File: config.mk
export PLATFORM = ihp-sg13g2
export DESIGN_NAME = pl_tx_stream_arbiter
export DESIGN_NICKNAME = d
export VERILOG_FILES = /design/src/rtl/pl_arb_pkg.sv /design/src/rtl/pl_skp_timer.sv /design/src/rtl/pl_tx_stream_arbiter.sv
export SDC_FILE = /design/constraint.sdc
export NUM_CORES = 1
export LEC_CHECK = 0
export BUFFER_PORTS_ARGS = -buffer_cell sg13g2_buf_1
export CAP_MARGIN = 15
export CELL_PAD_IN_SITES_DETAIL_PLACEMENT = 1
export CELL_PAD_IN_SITES_GLOBAL_PLACEMENT = 1
export CORE_AREA = 18 18 81 84
export CTS_BUF_LIST = sg13g2_buf_16
export CTS_CLUSTER_DIAMETER = 120
export CTS_CLUSTER_SIZE = 8
export DETAILED_ROUTE_END_ITERATION = 7
export DIE_AREA = 0 0 99 102
export PLACE_DENSITY_LB_ADDON = 0.1
export SYNTH_ARGS = -nofsm -noshare
export SYNTH_HDL_FRONTEND = slang
export SYNTH_SLANG_ARGS = --single-unit
File: constraint.sdc
create_clock -name clk -period 0.8 [get_ports clk]
set_input_delay 0.16 -clock clk [delete_from_list [all_inputs] [get_ports clk]]
set_output_delay 0.16 -clock clk [all_outputs]
set_load 0.005 [all_outputs]
File: src/rtl/pl_arb_pkg.sv
`default_nettype none
// ============================================================================
// Module   : pl_arb_pkg
// Brief    : Shared state and mux-select encodings for the PL TX stream arbiter.
// Revision : 1.0
// ============================================================================
package pl_arb_pkg;

    typedef enum logic [1:0] {
        ARB_IDLE = 2'd0,
        ARB_OS   = 2'd1,
        ARB_DATA = 2'd2,
        ARB_SKP  = 2'd3
    } arb_state_t;

    typedef enum logic [1:0] {
        SEL_IDLE = 2'd0,
        SEL_OS   = 2'd1,
        SEL_DATA = 2'd2,
        SEL_SKP  = 2'd3
    } tx_sel_t;

    function automatic tx_sel_t state_to_sel(input arb_state_t s);
        tx_sel_t sel;
        case (s)
            ARB_OS:   sel = SEL_OS;
            ARB_DATA: sel = SEL_DATA;
            ARB_SKP:  sel = SEL_SKP;
            default:  sel = SEL_IDLE;
        endcase
        return sel;
    endfunction

endpackage
`default_nettype wire

File: src/rtl/pl_skp_timer.sv
`default_nettype none
// ============================================================================
// Module   : pl_skp_timer
// Brief    : Saturating SKP spacing counter with pending and sticky overdue flags.
// Revision : 1.0
// ============================================================================
module pl_skp_timer #(
    parameter int unsigned SKP_INTERVAL  = 370,
    parameter int unsigned SKP_MAX_DEFER = 128,
    parameter int unsigned CNT_WIDTH     = 10
) (
    input  logic clk,
    input  logic rst,
    input  logic clr,
    input  logic hold,
    output logic pending,
    output logic overdue
);

    localparam logic [CNT_WIDTH-1:0] CNT_MAX    = '1;
    localparam logic [CNT_WIDTH-1:0] CNT_THRESH = CNT_WIDTH'(SKP_INTERVAL);
    localparam logic [CNT_WIDTH-1:0] CNT_LIMIT  = CNT_WIDTH'(SKP_INTERVAL + SKP_MAX_DEFER);

    logic [CNT_WIDTH-1:0] cnt_q;
    logic [CNT_WIDTH-1:0] cnt_d;
    logic                 overdue_q;
    logic                 overdue_d;

    always_comb begin
        cnt_d = cnt_q;
        if (clr) begin
            cnt_d = '0;
        end else if (!hold && (cnt_q != CNT_MAX)) begin
            cnt_d = cnt_q + 1'b1;
        end
        // Looking at the next count lets overdue rise on the same edge the limit is crossed
        overdue_d = overdue_q | (cnt_d > CNT_LIMIT);
    end

    always_ff @(posedge clk) begin
        if (rst) begin
            cnt_q     <= '0;
            overdue_q <= 1'b0;
        end else begin
            cnt_q     <= cnt_d;
            overdue_q <= overdue_d;
        end
    end

    assign pending = (cnt_q >= CNT_THRESH);
    assign overdue = overdue_q;

endmodule
`default_nettype wire

File: src/rtl/pl_tx_stream_arbiter.sv
`default_nettype none
// ============================================================================
// Module   : pl_tx_stream_arbiter
// Brief    : Schedules ordered sets, SKP insertion and DL packets onto the PL TX
//            path without splitting packets. SKP scheduling is built only when
//            PL_TX_SKP_SCHED_EN is defined.
// Revision : 1.0
// ============================================================================
module pl_tx_stream_arbiter
    import pl_arb_pkg::*;
#(
    parameter int unsigned SKP_INTERVAL  = 370,
    parameter int unsigned SKP_MAX_DEFER = 128,
    parameter int unsigned CNT_WIDTH     = 10
) (
    input  logic       clk,
    input  logic       rst,
    input  logic       link_up,
    input  logic       os_req,
    input  logic       os_last,
    output logic       os_gnt,
    input  logic       dl_req,
    input  logic       dl_sop,
    input  logic       dl_eop,
    output logic       dl_gnt,
    output logic       skp_gnt,
    output logic [1:0] tx_sel,
    output logic       skp_pending,
    output logic       skp_overdue,
    output logic       pkt_abort
);

    arb_state_t state_q;
    arb_state_t state_d;
    arb_state_t done_next;
    tx_sel_t    tx_sel_q;
    tx_sel_t    tx_sel_d;
    logic       pkt_abort_q;
    logic       pkt_abort_d;

    logic       w_skp_pending;
    logic       w_skp_overdue;
    logic       w_skp_gnt;
    logic       w_in_skp;

    assign w_in_skp = (state_q == ARB_SKP);

`ifdef PL_TX_SKP_SCHED_EN
    // The arbiter never freezes the SKP clock, so hold stays low
    pl_skp_timer #(
        .SKP_INTERVAL  (SKP_INTERVAL),
        .SKP_MAX_DEFER (SKP_MAX_DEFER),
        .CNT_WIDTH     (CNT_WIDTH)
    ) u_skp_timer (
        .clk     (clk),
        .rst     (rst),
        .clr     (w_in_skp),
        .hold    (1'b0),
        .pending (w_skp_pending),
        .overdue (w_skp_overdue)
    );
    assign w_skp_gnt = w_in_skp;
`else
    logic unused_cfg;
    assign unused_cfg    = ^{SKP_INTERVAL, SKP_MAX_DEFER, CNT_WIDTH, w_in_skp};
    assign w_skp_pending = 1'b0;
    assign w_skp_overdue = 1'b0;
    assign w_skp_gnt     = 1'b0;
`endif

    always_comb begin
        state_d     = state_q;
        pkt_abort_d = 1'b0;
        // A finishing OS or packet hands straight to a waiting SKP
        done_next   = w_skp_pending ? ARB_SKP : ARB_IDLE;

        case (state_q)
            ARB_IDLE: begin
                if (w_skp_pending) begin
                    state_d = ARB_SKP;
                end else if (os_req) begin
                    state_d = ARB_OS;
                end else if (dl_req && dl_sop && link_up) begin
                    state_d = ARB_DATA;
                end
            end
            ARB_OS: begin
                if (!os_req) begin
                    state_d = ARB_IDLE;
                end else if (os_last) begin
                    state_d = done_next;
                end
            end
            ARB_DATA: begin
                if (!link_up) begin
                    state_d     = ARB_IDLE;
                    pkt_abort_d = 1'b1;
                end else if (dl_req && dl_eop) begin
                    state_d = done_next;
                end
            end
            ARB_SKP: begin
                state_d = ARB_IDLE;
            end
            default: begin
                state_d = ARB_IDLE;
            end
        endcase

        tx_sel_d = state_to_sel(state_d);
    end

    always_ff @(posedge clk) begin
        if (rst) begin
            state_q     <= ARB_IDLE;
            tx_sel_q    <= SEL_IDLE;
            pkt_abort_q <= 1'b0;
        end else begin
            state_q     <= state_d;
            tx_sel_q    <= tx_sel_d;
            pkt_abort_q <= pkt_abort_d;
        end
    end

    assign os_gnt      = (state_q == ARB_OS) && os_req;
    assign dl_gnt      = (state_q == ARB_DATA) && dl_req && link_up;
    assign skp_gnt     = w_skp_gnt;
    assign tx_sel      = tx_sel_q;
    assign skp_pending = w_skp_pending;
    assign skp_overdue = w_skp_overdue;
    assign pkt_abort   = pkt_abort_q;

endmodule
`default_nettype wire

# [After elaboration in Yosys (flattened, before gate mapping)]
# Index checks and enable logic that the tools add are counted.
[word_totals] output_inout_bits=8 input_bits=8 wordCells=27 register_bits=5
[op_classes] muxes=9 n_reduce_logical=8 bitwise_logic=1 eq_ne=6
[ops] operator="$mux 2" n=6
[ops] operator="$eq 2x2->1 const B" n=4
[ops] operator="$pmux 2 s4" n=1
[ops] operator="$logic_and 1x1->1" n=6
[ops] operator="$pmux 2 s3" n=1
[ops] operator="$eq 2x1->1 const B" n=2
[ops] operator="$logic_not 2->1" n=1
[ops] operator="$reduce_or 2->1" n=1
[ops] operator="$mux 1" n=1
[ops] operator="$not 1->1" n=1

# [Depth between registers and ports, before layout]
# Gate-level depths: netlist (run 1).
[depth] word_depth=7 depth_mapped=3 depth_no_buf=3

# [Least setup slack after synthesis (run 1)]
# OpenSTA, ideal clock, no wires.
[synth_path] kind="register to register" from="reg state_q[0]" to="reg state_q[1]" stages_incl_launch_ff=4 t_required_ns=0.683 path_buffers=0 setup_time_ns=0.117 period_less_slack_ns=0.638 t_arrival_ns=0.521 slack_ns=0.162 cell_sequence="dfrbpq_1 > nand2b_2 > nor4_2 > a21o_1"
[synth_between] elab_chain_len=2 word_cells_on_any_way=5 cone_classes="eq/ne: 3; mux: 1; reduce/logical: 1"
[synth_rtl] item="from (decl)" line="pl_tx_stream_arbiter.sv:33" rtl="arb_state_t state_q;"
[synth_rtl] item="from (signal assigned)" line="pl_tx_stream_arbiter.sv:119" rtl="state_q <= state_d;"
[synth_rtl] item="$eq 2x2->1 (tied with other cells)" line="pl_tx_stream_arbiter.sv:77" rtl="case (state_q)"
[synth_rtl] item="$pmux 2 s4 *" line="pl_tx_stream_arbiter.sv:77"
# Every way passes the cells marked *; elsewhere a longest branch is shown, timed or not.
# A chain may end at the register's enable or synchronous reset.

# [Worst setup path after layout (run 1)]
[layout_path] from="reg state_q[0]" to="out dl_gnt"
[layout_between] elab_chain_len=3
[layout_rtl] item="$eq 2x2->1" line="pl_tx_stream_arbiter.sv:126" rtl="assign dl_gnt = (state_q == ARB_DATA) && dl_req && link_up;"
[layout_rtl] item="$logic_and 1x1->1 (2 in a row)" line="pl_tx_stream_arbiter.sv:126"
[layout_rtl] item="to (decl)" line="pl_tx_stream_arbiter.sv:25" rtl="output logic dl_gnt,"
# No other way between the ends.

==> results.sh, run 1 <==
export IMPL_insertedDiodeCount=0
export IMPL_slew_headroom_pct=94.2
export IMPL_die_height_um=102
export IMPL_grt_util_metal2_pct=4.89
export IMPL_clockPowerShare_pct=63.1
export IMPL_synthXorXnorAreaFrac_pct=0
export IMPL_htree_levels=1
export IMPL_fillCellCount=317
export IMPL_status="complete, no violations"
export IMPL_dr_pass1_iters=2
export IMPL_antenna_found_initial=0
export IMPL_crit_start="state_q[0]"
export IMPL_busiest_layer="Metal2"
export IMPL_ys_ff_latch=5
export IMPL_area_growth_pct=58.9
export IMPL_ir_worst_vdd_mv=5.53
export IMPL_clk_latency_ns=0.12
export IMPL_place_inst=43
export IMPL_drc=0
export IMPL_rows=17
export IMPL_leakagePower_uw=0.205
export IMPL_via_per_inst=4.04
export IMPL_clk_pin_slew_worst_paths_ns=0.02
export IMPL_clk_path_buf_depth=2
export IMPL_drtAntennaViolNets=0
export IMPL_synthTopCellsByArea="dfrbpq_1 (54%), nor3_1 (6.0%), a21o_1 (5.6%)"
export IMPL_cp_start_kind="register"
export IMPL_track_usage_pct=1.61
export IMPL_drt_total_wl_mm=1.05
export IMPL_critPathKind="reg -> out"
export IMPL_cap_violations=0
export IMPL_power_frac_comb_pct=3.5
export IMPL_synth_cells=27
export IMPL_period_share_pct=92.5
export IMPL_power_uw=1050
export IMPL_tightestPinTransition_ns=0.147
export IMPL_taps=0
export IMPL_grt_util_metal3_pct=1.86
export IMPL_ys_seq_area_share_pct=54.4
export IMPL_endpoint="dl_gnt"
export IMPL_drv_fanout=0
export IMPL_yosys_warnings=1
export IMPL_slowest_stage="dfrbpq_2"
export IMPL_place_congestion=0.436
export IMPL_cts_tree="done"
export IMPL_post_cts_setup_buffers=0
export IMPL_power_per_cell_area_nw_per_um2=1470
export IMPL_portBuffers=12
export IMPL_die_area_um2=10100
export IMPL_required_ns=0.64
export IMPL_rsz0062_at_grt="false"
export IMPL_synth_compound_area_share_pct=9.68
export IMPL_initial_utilization_pct=11.2
export IMPL_swShare_pct=13.3
export IMPL_cp_end_kind="output port"
export IMPL_finalSetupTns_ns=0
export IMPL_synth_comb_area_leader="simple AND/OR/NAND/NOR gates"
export IMPL_syn_avg_cell_area_um2=16.7
export IMPL_synth_mux_area_share_pct=0
export IMPL_io_pins=16
export IMPL_cp_arrival_ns=0.58
export IMPL_hold_viol=0
export IMPL_synth_top_cell_area_share_pct=54.4
export IMPL_post_dp_hpwl_um=927
export IMPL_synth_simple_gate_area_share_pct=25.4
export IMPL_report_final_slew_viol_count=0
export IMPL_p_int_uw=913
export IMPL_grt_max_degree=5
export IMPL_coreArea_um2=4010
export IMPL_root_buffer="buf_16"
export IMPL_fmax_mhz=1350
export IMPL_drtIter0Drc=19
export IMPL_route_vias_total=190
export IMPL_max_stage_delay_ns=0.18
export IMPL_layout_nets=56
export IMPL_min_path_cells=2
export IMPL_min_period_ns=0.740
export IMPL_cts_sinks=5
export IMPL_path_max_fanout=3
export IMPL_ys_types=15
export IMPL_drive_above_1_share_pct=17.0
export IMPL_cts_buffers=3
export IMPL_r2r_setup_slack_ns=0.09
export IMPL_synth_area_leader_cell="dfrbpq_1"
export IMPL_final_util_pct=17.8
export IMPL_grt_pass1_vias=201
export IMPL_die_x_um=99
export IMPL_setup_ws_ns=0.0598
export IMPL_worstPathCellList="nand2b_2, nor2_2, buf_2"
export IMPL_reg2reg_to="tx_sel[1]"
export IMPL_wire_per_inst_um=22.3
export IMPL_syn_area_um2=450
export IMPL_seq_power_share_pct=33.4
export IMPL_hp_class="in -> reg"
export IMPL_reg2reg_from="state_q[0]"
export IMPL_r2r_cells=3
export IMPL_pre_cts_slack_ns=0.0927
export IMPL_fin_cells=47
export IMPL_cts_hold_repair_buffers=0
export IMPL_setup_viol=0
export IMPL_postCtsResizedCells=0
export IMPL_grt_overflow=0
export IMPL_use_metal4_pct=0
export IMPL_grt_first_pass_wirelength_mm=1.48
export IMPL_switching_power_uw=140
export IMPL_skew_ns=0.000290
==> worst max-delay path: cells and delay by family, from the launching register on <==
family	cells	cell delay [ns]
flops	1	0.18
buf+inv	1	0.08
simple gates	2	0.19
==> kinds of logic (layout without fill, tap and decap cells) <==
logic type / Yosys count / after routing
AO/OA/AOI/OAI: 4 / 4
buffers and inverters: 5 / 19
flip-flops: 5 / 5
other: 2 / 8
AND/OR/NAND/NOR: 11 / 11
==> worst min-delay path by stage <==
stage	from	to
6_report	os_last	state_q[0]
2_1_floorplan	link_up	pkt_abort
3_3_place_gp	state_q[0]	tx_sel[0]
3_5_place_dp	state_q[0]	tx_sel[0]
4_1_cts	os_last	state_q[0]
5_1_grt	os_last	state_q[0]
==> per-layer routing <==
layer / vias up / wire [µm]
Metal1: 120 / -
Metal2: 70 / 762
Metal3: 0 / 284
Metal4: 0 / 0
Metal5: - / 0
==> registers in the layout, summed over array words and instances (netlist names) <==
register and flops:
state_q 2, tx_sel 2, pkt_abort 1
==> placed cells by master (no fill, tap or decap), types with 2 or more instances in the layout <==
cell type / instances
buf_1: 12
tiehi: 5
dfrbpq_1: 4
inv_1: 3
nor3_1: 3
tielo: 3
buf_16: 3
and2_1: 2
a21o_1: 2
a21oi_1: 2
==> cells in the mapped netlist <==
library cell,n
nand2_1,1
dfrbpq_1,5
buf_1,3
nor4_2,1
nand2b_1,1
nor2b_1,1
nor3_1,3
a21o_1,2
a21oi_1,2
nor2_1,1
tielo,1
and2_1,2
tiehi,1
inv_1,2
nand2b_2,1
==> layout make-up <==
type	count	area [µm²]	area share [%]
Sequential cell	5	247	34.5
Clock buffer	3	136	19.0
Timing Repair Buffer	13	96.2	13.5
Tie cell	8	58.1	8.12
Multi-Input combinational cell	15	161	22.6
Inverter	2	10.9	1.52
Clock inverter	1	5.44	0.761
==> through the flow <==
step	hold slack, ns	instance area, µm²
after floorplan	0.218	494
after global placement	0.282	566
after detailed placement	0.290	566
after CTS	0.196	708
after global routing	0.203	715
final	0.200	715
==> power by group through the flow <==
stage / registers [µW] / clock network, µW / logic (µW)
floorplan: 353 / 0 / 20.0
global route: 352 / 686 / 42.7
CTS: 351 / 676 / 35.8
finish: 352 / 665 / 36.6
global placement: 353 / 0 / 35.4
detailed placement: 353 / 0 / 35.7
Note: power is estimated with default switching activity, not from simulation.
==> run 2, diff against run 1 <==
--- a/config.mk
+++ b/config.mk
@@ -13,8 +13,8 @@
 export CTS_BUF_LIST = sg13g2_buf_16
 export CTS_CLUSTER_DIAMETER = 120
-export CTS_CLUSTER_SIZE = 8
 export DETAILED_ROUTE_END_ITERATION = 7
 export DIE_AREA = 0 0 99 102
 export PLACE_DENSITY_LB_ADDON = 0.1
+export SETUP_SLACK_MARGIN = 0.3
 export SYNTH_ARGS = -nofsm -noshare
 export SYNTH_HDL_FRONTEND = slang
==> constraint.sdc (replaced) <==
create_clock -name clk -period 0.8 [get_ports clk]
set_input_delay 0.04 -clock clk [delete_from_list [all_inputs] [get_ports clk]]
set_output_delay 0.04 -clock clk [all_outputs]
set_load 0.005 [all_outputs]
==> run 2 against run 1 <==
Net effect: sequential power hardly changed; die area did not move; critical path type unchanged; worst hold slack lost 0.11 ns; design area grew 5.8%; fmax increased by 9.7%.
==> results.sh, run 2 (synthesis results as in run 1) <==
export IMPL_status="complete, no violations"
export IMPL_cp_start_kind="register"
export IMPL_clk_latency_ns=0.12
export IMPL_min_period_ns=0.675
export IMPL_setup_ws_ns=0.125
export IMPL_wire_per_inst_um=23.7
export IMPL_r2r_cells=3
export IMPL_power_per_cell_area_nw_per_um2=1400
export IMPL_antenna_found_initial=0
export IMPL_min_from="os_last"
export IMPL_min_to="state_q[0]"
export IMPL_cp_end_kind="output port"
export IMPL_insertedDiodeCount=0
export IMPL_drive_above_1_share_pct=26.0
export IMPL_leakagePower_uw=0.202
export IMPL_drtIter0Drc=6
export IMPL_crit_buf_inv=2
export IMPL_fin_area_um2=757
export IMPL_drtAntennaViolNets=0
export IMPL_portBuffers=12
export IMPL_setup_viol=0
export IMPL_rows=17
export IMPL_cts_tree="done"
export IMPL_placed_cell_area_um2=561
export IMPL_slew_headroom_pct=92.5
export IMPL_hp_class="in -> reg"
export IMPL_clk_path_buf_depth=2
export IMPL_layout_nets=59
export IMPL_grt_pass1_vias=219
export IMPL_critPathTopFamily="flip-flops"
export IMPL_die_area_um2=10100
export IMPL_die_height_um=102
export IMPL_cts_sinks=5
export IMPL_io_pins=16
export IMPL_required_ns=0.76
export IMPL_cts_buffers=3
export IMPL_report_final_slew_viol_count=0
export IMPL_initial_utilization_pct=11.2
export IMPL_hold_viol=0
export IMPL_track_usage_pct=1.73
export IMPL_reg2reg_from="state_q[0]"
export IMPL_path_max_fanout=3
export IMPL_cap_violations=0
export IMPL_route_vias_total=198
export IMPL_place_congestion=0.436
export IMPL_drt_total_wl_mm=1.19
export IMPL_drv_fanout=0
export IMPL_metal2Wirelength_um=879
export IMPL_via_per_inst=3.96
export IMPL_dr_pass1_iters=2
export IMPL_coreArea_um2=4010
export IMPL_ir_worst_vdd_mv=5.39
export IMPL_rsz0062_at_grt="true"
export IMPL_critPathKind="reg -> out"
export IMPL_area_growth_pct=68.1
export IMPL_grt_max_degree=5
export IMPL_pre_cts_slack_ns=0.114
export IMPL_grt_first_pass_wirelength_mm=1.63
export IMPL_period_share_pct=84.4
export IMPL_fillCellCount=310
export IMPL_skew_ns=0.000633
export IMPL_reg2reg_to="tx_sel[1]"
export IMPL_dr_wl_metal3_um=290
export IMPL_taps=0
export IMPL_dr_wl_metal4_um=16
export IMPL_layout_common_cells="buf_1 (14), tiehi (5)"
export IMPL_grt_overflow=0
export IMPL_htree_levels=1
export IMPL_tightestPinTransition_ns=0.188
export IMPL_cp_arrival_ns=0.63
export IMPL_die_x_um=99
export IMPL_worstPathCellList="nand2b_2, buf_1, nor2_2, buf_2"
export IMPL_slowest_stage="dfrbpq_2"
export IMPL_r2r_setup_slack_ns=0.14
export IMPL_drc=0
export IMPL_finalSetupTns_ns=0
export IMPL_max_stage_delay_ns=0.18
export IMPL_min_path_cells=2
export IMPL_root_buffer="buf_16"
export IMPL_clk_pin_slew_worst_paths_ns=0.02
export IMPL_fmax_mhz=1480
export IMPL_final_common_cell="buf_1"
==> run 2: how the worst max path moves through the flow <==
stage	startpoint	to	slack [ns]	cells after the start
after floorplan	state_q[0]	state_q[1]	0.17	3
after global placement	state_q[0]	tx_sel[1]	0.12	3
after detailed placement	state_q[0]	tx_sel[1]	0.11	3
after CTS	state_q[0]	tx_sel[1]	0.16	3
after global routing	state_q[0]	tx_sel[1]	0.1	3
final	state_q[0]	dl_gnt	0.13	4
==> run 2: what timing repair did <==
action	4_1_cts	5_1_grt
endpoints found under the setup margin	7	7
hold buffers	0	0
pin swaps	1	1
setup buffers	2	2
resized for setup	5	2
==> run 2: layer usage <==
layer / up-vias / GRT usage, % / share of wire (%)
Metal5: - / 0 / 0
Metal2: 69 / 5.31 / 74
Metal3: 2 / 1.97 / 24
Metal4: 0 / 0 / 1.3
Metal1: 127 / - / -
==> run 2: area by class of cell <==
cell class	instances	area, µm²	area share [%]
repair buffers	16	120	15.8
inverters	2	10.9	1.44
flip-flops and latches	5	249	32.9
clock inverters	1	5.44	0.719
clock buffers	3	136	18.0
tie cells	8	58.1	7.67
multi-input cells	15	178	23.5
==> run 2: stage by stage <==
stage / utilization, % / total power [µW] / instances / hold slack (ns)
2_1_floorplan: - / 374 / 33 / 0.0979
3_3_place_gp: 14.0 / 388 / 42 / 0.199
3_5_place_dp: 14.0 / 389 / 42 / 0.201
4_1_cts: 18.4 / 1070 / 48 / 0.0897
5_1_grt: 18.9 / 1090 / 50 / 0.0978
6_report: 18.9 / 1060 / 50 / 0.0908
==> run 2: power breakdown <==
| group | switching [µW] | internal [µW] |
|---|---|---|
| Sequential | 2.25 | 350 |
| Combinational | 23.6 | 18.2 |
| Clock | 120 | 547 |
| Total | 146 | 916 |
